[src/rtl/pattern_tx_pkg.sv]
// pattern_tx_pkg -- shared definitions for the pattern_tx serializer.
//   PAT_W_DEF / RPT_W_DEF : default pattern width and repeat-count width.
//   state_t / ST_*        : FSM state encoding. ST_PARITY exists only when
//                           PATTERN_TX_PARITY_EN is defined.
package pattern_tx_pkg;

  localparam int PAT_W_DEF = 8;
  localparam int RPT_W_DEF = 4;

  typedef logic [1:0] state_t;

  localparam state_t ST_IDLE   = 2'd0;
  localparam state_t ST_SHIFT  = 2'd1;
`ifdef PATTERN_TX_PARITY_EN
  localparam state_t ST_PARITY = 2'd2;
`endif
  localparam state_t ST_DONE   = 2'd3;

endpackage

[src/rtl/pattern_tx_shreg.sv]
// pattern_tx_shreg -- parallel-load, MSB-out, shift-left register.
// Ports:
//   clk     : clock
//   rst     : synchronous active-high reset, clears the register
//   i_load  : load i_data (has priority over i_shift)
//   i_shift : shift left by one, zero fill
//   i_data  : parallel load value
//   o_msb   : current MSB (the bit being emitted)
module pattern_tx_shreg #(
  parameter int W = 8
) (
  input  logic         clk,
  input  logic         rst,
  input  logic         i_load,
  input  logic         i_shift,
  input  logic [W-1:0] i_data,
  output logic         o_msb
);

  logic [W-1:0] r_sh;

  always_ff @(posedge clk) begin
    if (rst) begin
      r_sh <= '0;
    end else if (i_load) begin
      r_sh <= i_data;
    end else if (i_shift) begin
      r_sh <= {r_sh[W-2:0], 1'b0};
    end
  end

  assign o_msb = r_sh[W-1];

endmodule

[src/rtl/pattern_tx.sv]
// pattern_tx -- serial pattern transmitter. Sends bits PAT_W-1 down to
// PAT_W-1-len of a captured pattern, MSB first, repeat_cnt+1 times back to
// back, then pulses done for one cycle.
// Optional feature: define PATTERN_TX_PARITY_EN to append an even-parity bit
// (XOR of the pass's bits) after every pass.
// Ports:
//   clk, rst    : clock, synchronous active-high reset
//   start       : transfer request, sampled in IDLE or DONE only
//   pattern     : bits to send, MSB first
//   len         : number of bits minus 1
//   repeat_cnt  : extra passes after the first ("repeat" is a keyword)
//   dout/dvalid : serial bit and its qualifier; both 0 when not emitting
//   busy        : transfer in progress (SHIFT or PARITY)
//   done        : one-cycle pulse in DONE
//   dbg_state   : current FSM state
// Handshake: a start seen in IDLE/DONE at a rising edge is accepted on that
// edge; the first bit appears in the next cycle. While busy, start and the
// data inputs are ignored.
module pattern_tx
  import pattern_tx_pkg::*;
#(
  parameter int PAT_W = PAT_W_DEF,
  parameter int RPT_W = RPT_W_DEF
) (
  input  logic                     clk,
  input  logic                     rst,
  input  logic                     start,
  input  logic [PAT_W-1:0]         pattern,
  input  logic [$clog2(PAT_W)-1:0] len,
  input  logic [RPT_W-1:0]         repeat_cnt,
  output logic                     dout,
  output logic                     dvalid,
  output logic                     busy,
  output logic                     done,
  output logic [1:0]               dbg_state
);

  localparam int LEN_W = $clog2(PAT_W);

  state_t           r_state;
  logic [PAT_W-1:0] r_pat;
  logic [LEN_W-1:0] r_len;
  logic [LEN_W-1:0] r_bit_cnt;
  logic [RPT_W-1:0] r_pass_cnt;
`ifdef PATTERN_TX_PARITY_EN
  logic             r_par;
`endif

  logic             w_accept;
  logic             w_next_pass;
  logic             w_load;
  logic             w_shift;
  logic [PAT_W-1:0] w_load_data;
  logic             w_msb;

  assign w_accept = ((r_state == ST_IDLE) || (r_state == ST_DONE)) && start;

  // A new pass reloads the shift register from the captured pattern.
`ifdef PATTERN_TX_PARITY_EN
  assign w_next_pass = (r_state == ST_PARITY) && (r_pass_cnt != '0);
`else
  assign w_next_pass = (r_state == ST_SHIFT) && (r_bit_cnt == '0) && (r_pass_cnt != '0);
`endif

  assign w_load      = w_accept || w_next_pass;
  assign w_load_data = w_accept ? pattern : r_pat;
  assign w_shift     = (r_state == ST_SHIFT) && (r_bit_cnt != '0);

  pattern_tx_shreg #(.W(PAT_W)) u_shreg (
    .clk     (clk),
    .rst     (rst),
    .i_load  (w_load),
    .i_shift (w_shift),
    .i_data  (w_load_data),
    .o_msb   (w_msb)
  );

  always_ff @(posedge clk) begin
    if (rst) begin
      r_state    <= ST_IDLE;
      r_pat      <= '0;
      r_len      <= '0;
      r_bit_cnt  <= '0;
      r_pass_cnt <= '0;
`ifdef PATTERN_TX_PARITY_EN
      r_par      <= 1'b0;
`endif
    end else begin
      case (r_state)
        ST_IDLE, ST_DONE: begin
          if (start) begin
            r_pat      <= pattern;
            r_len      <= len;
            r_bit_cnt  <= len;
            r_pass_cnt <= repeat_cnt;
`ifdef PATTERN_TX_PARITY_EN
            r_par      <= 1'b0;
`endif
            r_state    <= ST_SHIFT;
          end else begin
            r_state <= ST_IDLE;
          end
        end
        ST_SHIFT: begin
`ifdef PATTERN_TX_PARITY_EN
          r_par <= r_par ^ w_msb;
          if (r_bit_cnt == '0) begin
            r_state <= ST_PARITY;
          end else begin
            r_bit_cnt <= r_bit_cnt - 1'b1;
          end
`else
          if (r_bit_cnt == '0) begin
            if (r_pass_cnt != '0) begin
              r_pass_cnt <= r_pass_cnt - 1'b1;
              r_bit_cnt  <= r_len;
            end else begin
              r_state <= ST_DONE;
            end
          end else begin
            r_bit_cnt <= r_bit_cnt - 1'b1;
          end
`endif
        end
`ifdef PATTERN_TX_PARITY_EN
        ST_PARITY: begin
          if (r_pass_cnt != '0) begin
            r_pass_cnt <= r_pass_cnt - 1'b1;
            r_bit_cnt  <= r_len;
            r_par      <= 1'b0;
            r_state    <= ST_SHIFT;
          end else begin
            r_state <= ST_DONE;
          end
        end
`endif
        default: r_state <= ST_IDLE;
      endcase
    end
  end

  always_comb begin
    dout   = 1'b0;
    dvalid = 1'b0;
    if (r_state == ST_SHIFT) begin
      dout   = w_msb;
      dvalid = 1'b1;
    end
`ifdef PATTERN_TX_PARITY_EN
    if (r_state == ST_PARITY) begin
      dout   = r_par;
      dvalid = 1'b1;
    end
`endif
  end

`ifdef PATTERN_TX_PARITY_EN
  assign busy = (r_state == ST_SHIFT) || (r_state == ST_PARITY);
`else
  assign busy = (r_state == ST_SHIFT);
`endif
  assign done      = (r_state == ST_DONE);
  assign dbg_state = r_state;

endmodule

[config.mk]
export PLATFORM = asap7
export DESIGN_NAME = pattern_tx
export DESIGN_NICKNAME = d
export VERILOG_FILES = /design/src/rtl/pattern_tx_pkg.sv /design/src/rtl/pattern_tx_shreg.sv /design/src/rtl/pattern_tx.sv
export SDC_FILE = /design/constraint.sdc
export NUM_CORES = 1
export LEC_CHECK = 0
export BUFFER_PORTS_ARGS = -buffer_cell BUFx2_ASAP7_75t_R
export CAP_MARGIN = 40
export CORE_MARGIN = 2.5
export CORE_UTILIZATION = 55
export CORNER = BC
export CTS_CLUSTER_DIAMETER = 50
export DETAILED_ROUTE_END_ITERATION = 8
export MAX_ROUTING_LAYER = M5
export PLACE_DENSITY = 0.77
export SYNTH_ARGS = -nofsm -noshare
export SYNTH_HDL_FRONTEND = slang
export SYNTH_SLANG_ARGS = --single-unit
[constraint.sdc]
# times in ps, capacitances in fF
create_clock -name clk -period 380 [get_ports clk]
set_clock_uncertainty 20 [all_clocks]
set_input_delay 76 -clock clk [delete_from_list [all_inputs] [get_ports clk]]
set_output_delay 76 -clock clk [all_outputs]
set_load 5 [all_outputs]
==> results.json, run 1 <==
{
  "outcome": "finished, final reports clean",
  "synth-adder-area-share_pct": 0.515,
  "numCtsBuffers": 3,
  "grt_overflow_total": 0,
  "cts_resized": 0,
  "cp-end-kind": "output port",
  "clockBufferDepth": 2,
  "ys_types": 40,
  "dr.pass1.iters": 3,
  "grt_pass1_wl_um": 800,
  "grt_max_degree": 26,
  "diodes": 0,
  "finalCritPeriodShare_pct": 84.7,
  "ys.flop_type": "DFFHQNx1",
  "p_leak_nw": 13.8,
  "setup_viol": 0,
  "drt-total-wl_um": 489,
  "wl_per_cell_um": 2.06,
  "grt_pass1_vias": 1630,
  "crit_family": "buffers and inverters",
  "num_rows": 24,
  "hold_buffers": 0,
  "clock_latency_ps": 38,
  "fin_setup_tns_ps": 0,
  "first_iter_violations": 53,
  "max_freq_ghz": 3.11,
  "hold_end": "r_pass_cnt[3]$_SDFFE_PP0P_",
  "p_per_area_mw_per_mm2": 11500,
  "gp_congestion": 0.521,
  "whs_ps": 28.6,
  "hold_viol_final": 0,
  "drc": 0,
  "period_minus_slack_ps": 322,
  "rr_worst_depth": 4,
  "finalNetCount": 209,
  "cts_tree": "built",
  "ys_ff_latch": 28,
  "vdd_drop_max_mv": 2.32,
  "cts_max_level": 1,
  "seq_area_um2": 8.16,
  "syn_inst": 182,
  "crit_path_top_delay_cell": "DFFHQNx1",
  "fin_ws_ps": 58.1,
  "die_y_um": 11.8,
  "ant_nets": 0,
  "crit_buf_inv": 3,
  "synth_comb_area_leader": "compound AO/OA/AOI/OAI gates",
  "worst_slew_pin_slew_ps": 122,
  "hp-class": "reg2reg",
  "preCtsSetupSlack_ps": 99.3,
  "drive_gt1_share_pct": 36.0,
  "port-buffer-count": 23,
  "slowest_delay_ps": 67,
  "synthSimpleGateAreaFrac_pct": 20.8,
  "max_cap_violations": 0,
  "fin_area_um2": 26.7,
  "cts_setup_buffers": 0,
  "dr_total_vias": 1702,
  "multiInputGateArea_um2": 14.2,
  "synth_area_um2": 25.5,
  "syn-num-nets": 200,
  "clk_pin_slew_worst_paths_ps": 33,
  "coreArea_um2": 43.7,
  "cts.sinks": 28,
  "synth-xor-area-share_pct": 1.32,
  "regToRegEndpoint": "u_shreg.r_sh[0]$_SDFFE_PP0P_",
  "fin_util_pct": 61.0,
  "whs_path_depth": 1,
  "r2r-start": "dbg_state[1]$_SDFFE_PP0P_",
  "crit_chain": "INVx2, NAND2x1, INVx1, BUFx2",
  "path_max_fanout": 12,
  "place_hpwl_um": 364,
  "ys_seq_area_share_pct": 32.0,
  "syn_avg_cell_area_um2": 0.140,
  "viasPerCell": 7.18,
  "grtUsageTotal_pct": 5.59,
  "start_util_pct": 58.3,
  "critPathKind": "reg2out",
  "arrival_ps": 226,
  "drv_slew": 0,
  "area_growth_pct": 4.75,
  "place_area_um2": 26.5,
  "min-delay-start": "r_pass_cnt[3]$_SDFFE_PP0P_",
  "synth_warnings": 1,
  "rsz0062_at_grt": "false",
  "cts_root_buf": "BUFx2",
  "ios": 24,
  "fillers": 223,
  "fp.dieW_um": 11.8,
  "required_ps": 284,
  "ys_async_sr_fraction_pct": 0,
  "die-area_um2": 139,
  "rrSetupSlack_ps": 98,
  "slew-limit-headroom_pct": 62.0,
  "startpoint_type": "register",
  "synth_compound_area_share_pct": 32.9
}
## cell type report
type | count | area share, %
Tap cell | 48 | 5.24
Sequential cell | 28 | 30.6
Timing Repair Buffer | 23 | 6.28
Multi-Input combinational cell | 111 | 53.0
Inverter | 24 | 4.04
Clock buffer | 3 | 0.819
## cell families after synthesis
| kind of cell | count (synthesis) |
|---|---|
| AO/OA/AOI/OAI | 61 |
| XOR/XNOR | 2 |
| adder cells (fa/ha/maj) | 1 |
| buffers and inverters | 43 |
| flip-flops | 28 |
| AND/OR/NAND/NOR | 47 |
## power breakdown
part	total, W	internal (W)	switching (W)
combinational	0.000117	0.0000549	0.0000621
clock	0.0000431	0.0000109	0.0000322
sequential	0.000147	0.000133	0.0000138
total	0.000307	0.000199	0.000108
## layout by cell type, fill, tap and decap left out, types with 2 or more instances in the layout
master and instances:
AOI21x1 2, NAND2x1 6, AND3x1 11, AO21x1 7
AO32x2 3, AO221x1 7, OA21x2 13, INVx1 22
AND4x1 2, OAI21x1 4, INVx2 2, OR5x1 2
NOR3x1 7, AO32x1 3, OA221x2 7, NAND2x2 2
OA211x2 6, AND5x1 2, NOR2x1 7, AOI211x1 7
DFFHQNx1 28, BUFx2 26
## per-stage QoR
step	power, W	instances
3_3_place_gp	0.000265	234
2_1_floorplan	0.000265	182
6_report	0.000307	237
3_5_place_dp	0.000267	234
5_1_grt	0.000317	237
4_1_cts	0.000308	237
## Yosys cell counts (all sizes together) (4+ instances only)
| cell | number | area, µm² |
|---|---|---|
| OA221 | 7 | 1.63 |
| OA21 | 13 | 1.33 |
| AO32 | 6 | 0.744 |
| NOR2 | 8 | 0.758 |
| AO221 | 7 | 1.02 |
| AOI211 | 7 | 1.22 |
| DFFHQN | 28 | 8.16 |
| NOR3 | 7 | 1.12 |
| OAI21 | 4 | 0.467 |
| BUF | 19 | 2.08 |
| OA211 | 6 | 0.700 |
| AND3 | 11 | 0.962 |
| NAND2 | 8 | 0.816 |
| INV | 24 | 1.08 |
| AO21 | 7 | 0.612 |
## registers in the layout, indices dropped and copies added, names as in the netlist
name          flops
r_len             3
u_shreg.r_sh      8
r_bit_cnt         3
r_pat             8
dbg_state         2
r_pass_cnt        4
## how the worst max path moves through the flow
stage / cells past startpoint / slack, ps / startpoint / endpoint
after detailed placement: 4 / 99 / dbg_state[1]$_SDFFE_PP0P_ / u_shreg.r_sh[0]$_SDFFE_PP0P_
final: 4 / 58 / dbg_state[0]$_SDFFE_PP0P_ / dvalid
after CTS: 4 / 61 / dbg_state[0]$_SDFFE_PP0P_ / dvalid
after floorplan: 4 / 138 / dbg_state[1]$_SDFFE_PP0P_ / dvalid
after global placement: 4 / 104 / dbg_state[1]$_SDFFE_PP0P_ / u_shreg.r_sh[0]$_SDFFE_PP0P_
after global routing: 4 / 47 / dbg_state[0]$_SDFFE_PP0P_ / dvalid
## layer usage
| metal | wire (µm) | vias up | part of all wire, % | track usage (%) |
|---|---|---|---|---|
| M7 | 0 | - | 0 | - |
| M6 | 0 | 0 | 0 | - |
| M5 | 33 | 0 | 6.7 | 1.92 |
| M4 | 37 | 22 | 7.6 | 1.45 |
| M3 | 235 | 94 | 48 | 8.38 |
| M2 | 182 | 912 | 37 | 9.15 |
| M1 | - | 674 | - | - |
Power figures use the tool's default switching activity.
==> run 2, diff against run 1 <==
==> constraint.sdc (replaced) <==
# times in ps, capacitances in fF
create_clock -name clk -period 316 [get_ports clk]
set_clock_uncertainty 20 [all_clocks]
set_input_delay 63.2 -clock clk [delete_from_list [all_inputs] [get_ports clk]]
set_output_delay 63.2 -clock clk [all_outputs]
set_load 5 [all_outputs]
==> run 2 against run 1 <==
- core utilization up 1.3 points
- sequential share of layout area down 0.62 points
- first-iteration DRC count up 5.7%
- global-route usage about the same
- cell count up 2.5%
- non-clock buffer count up 5
- combinational power up 23%
- highest routed layer unchanged
==> results.json, run 2 (synthesis results as in run 1) <==
{
  "port-buffer-count": 23,
  "hp-class": "in2reg",
  "grt_max_degree": 26,
  "clockBufferDepth": 2,
  "wl_m4_um": 64,
  "grt_overflow_total": 0,
  "hold_viol_final": 0,
  "setup_viol": 0,
  "fillers": 210,
  "arrival_ps": 220,
  "drive_gt1_share_pct": 37.9,
  "cts_root_buf": "BUFx2",
  "dr_total_vias": 1798,
  "max_freq_ghz": 3.29,
  "grtUsageTotal_pct": 5.63,
  "drv_slew": 0,
  "wl_m2_um": 157,
  "gp_congestion": 0.516,
  "place_hpwl_um": 367,
  "hold_buffers": 0,
  "fp.dieW_um": 11.8,
  "place_inst": 239,
  "drc": 0,
  "cts_max_level": 1,
  "grt_pass1_wl_um": 796,
  "finalNetCount": 214,
  "required_ps": 233,
  "p_int_w": 0.000249,
  "clock_latency_ps": 39,
  "stdcell_count": 243,
  "drt-total-wl_um": 492,
  "slew-limit-headroom_pct": 75.2,
  "cp-end-kind": "output port",
  "coreArea_um2": 43.7,
  "cts_setup_buffers": 0,
  "startpoint_type": "register",
  "ios": 24,
  "fin_setup_tns_ps": 0,
  "p_leak_nw": 14.3,
  "clockPowerShare_pct": 16.4,
  "finalCritPeriodShare_pct": 96.1,
  "area_growth_pct": 6.92,
  "grt_pass1_vias": 1650,
  "p_per_area_mw_per_mm2": 14100,
  "worst_slew_pin_slew_ps": 79.5,
  "cts_resized": 0,
  "cts.sinks": 28,
  "critPathKind": "reg2out",
  "wl_per_cell_um": 2.02,
  "wl_m3_um": 234,
  "max_cap_violations": 0,
  "first_iter_violations": 56,
  "mostFrequentLayoutCells": "DFFHQNx1, BUFx2, INVx1",
  "ant_nets": 0,
  "path_max_fanout": 12,
  "vdd_drop_max_mv": 3.12,
  "switching_share_pct": 34.9,
  "die-area_um2": 139,
  "mostFrequentLayoutCell": "DFFHQNx1",
  "cts_tree": "built",
  "numCtsBuffers": 3,
  "outcome": "finished, final reports clean",
  "power_frac_seq_pct": 46.1,
  "p_switching_w": 0.000134,
  "diodes": 0,
  "viasPerCell": 7.40,
  "largestRegisters": "r_pat: 8 flops, u_shreg.r_sh: 8 flops, r_pass_cnt: 4 flops",
  "die_y_um": 11.8,
  "dr.pass1.iters": 5,
  "period_minus_slack_ps": 304,
  "num_rows": 24,
  "whs_ps": 21.0,
  "pwr-share-comb_pct": 37.5,
  "rsz0062_at_grt": "false",
  "clk_pin_slew_worst_paths_ps": 36,
  "start_util_pct": 58.3
}
-- run 2: cell types whose count changed in the layout (fill, tap and decap cells not counted) --
cell and delta:
BUFx4f +1, BUFx3 +5
-- run 2: worst paths after layout --
| path | startpoint | end | slack (ps) | cells past startpoint |
|---|---|---|---|---|
| max reg2reg | dbg_state[1]$_SDFFE_PP0P_ | u_shreg.r_sh[0]$_SDFFE_PP0P_ | 79 | 5 |
| max | dbg_state[0]$_SDFFE_PP0P_ | dvalid | 12 | 4 |
| min | repeat_cnt[3] | r_pass_cnt[3]$_SDFFE_PP0P_ | 21 | 3 |
| min reg2reg | r_pass_cnt[3]$_SDFFE_PP0P_ | r_pass_cnt[3]$_SDFFE_PP0P_ | 28 | 1 |
-- run 2: per-stage QoR --
| stage | total power, W | setup slack [ps] | utilization [%] | instance area [µm²] |
|---|---|---|---|---|
| after floorplan | 0.000318 | 86.5 | - | 25.5 |
| after global placement | 0.000322 | 64.7 | 61.5 | 26.9 |
| after detailed placement | 0.000324 | 60.7 | 61.5 | 26.9 |
| after CTS | 0.000383 | 13.6 | 62.3 | 27.3 |
| after global routing | 0.000393 | 1.07 | 62.3 | 27.3 |
| final | 0.000383 | 12.4 | 62.3 | 27.3 |
-- run 2: cell type report --
type | instances | area (µm²) | area share, %
Inverter | 24 | 1.08 | 3.96
Timing Repair Buffer | 28 | 2.11 | 7.76
Clock buffer | 4 | 0.335 | 1.23
Sequential cell | 28 | 8.16 | 30.0
Multi-Input combinational cell | 111 | 14.2 | 52.0
Tap cell | 48 | 1.40 | 5.14
-- run 2: power groups by stage --
stage	combinational (W)	clock [W]	sequential, W
finish	0.000144	0.0000627	0.000177
global route	0.000149	0.0000661	0.000178
CTS	0.000143	0.0000630	0.000176
detailed placement	0.000143	0	0.000182
global placement	0.000141	0	0.000181
floorplan	0.000143	0	0.000176
-- run 2: metal layers --
layer / GRT usage (%) / vias up / part of all wire (%)
M2: 9.34 / 930 / 32
M5: 2.04 / 0 / 7.5
M7: - / - / 0
M3: 8.34 / 155 / 48
M4: 1.33 / 28 / 13
M1: - / 685 / -
M6: - / 0 / 0
-- run 2: worst max-delay path, stage by stage, from the launching register on --
cell and delay (ps):
DFFHQNx1 67, INVx2 26, NAND2x1 38, INVx1 23, BUFx2 26
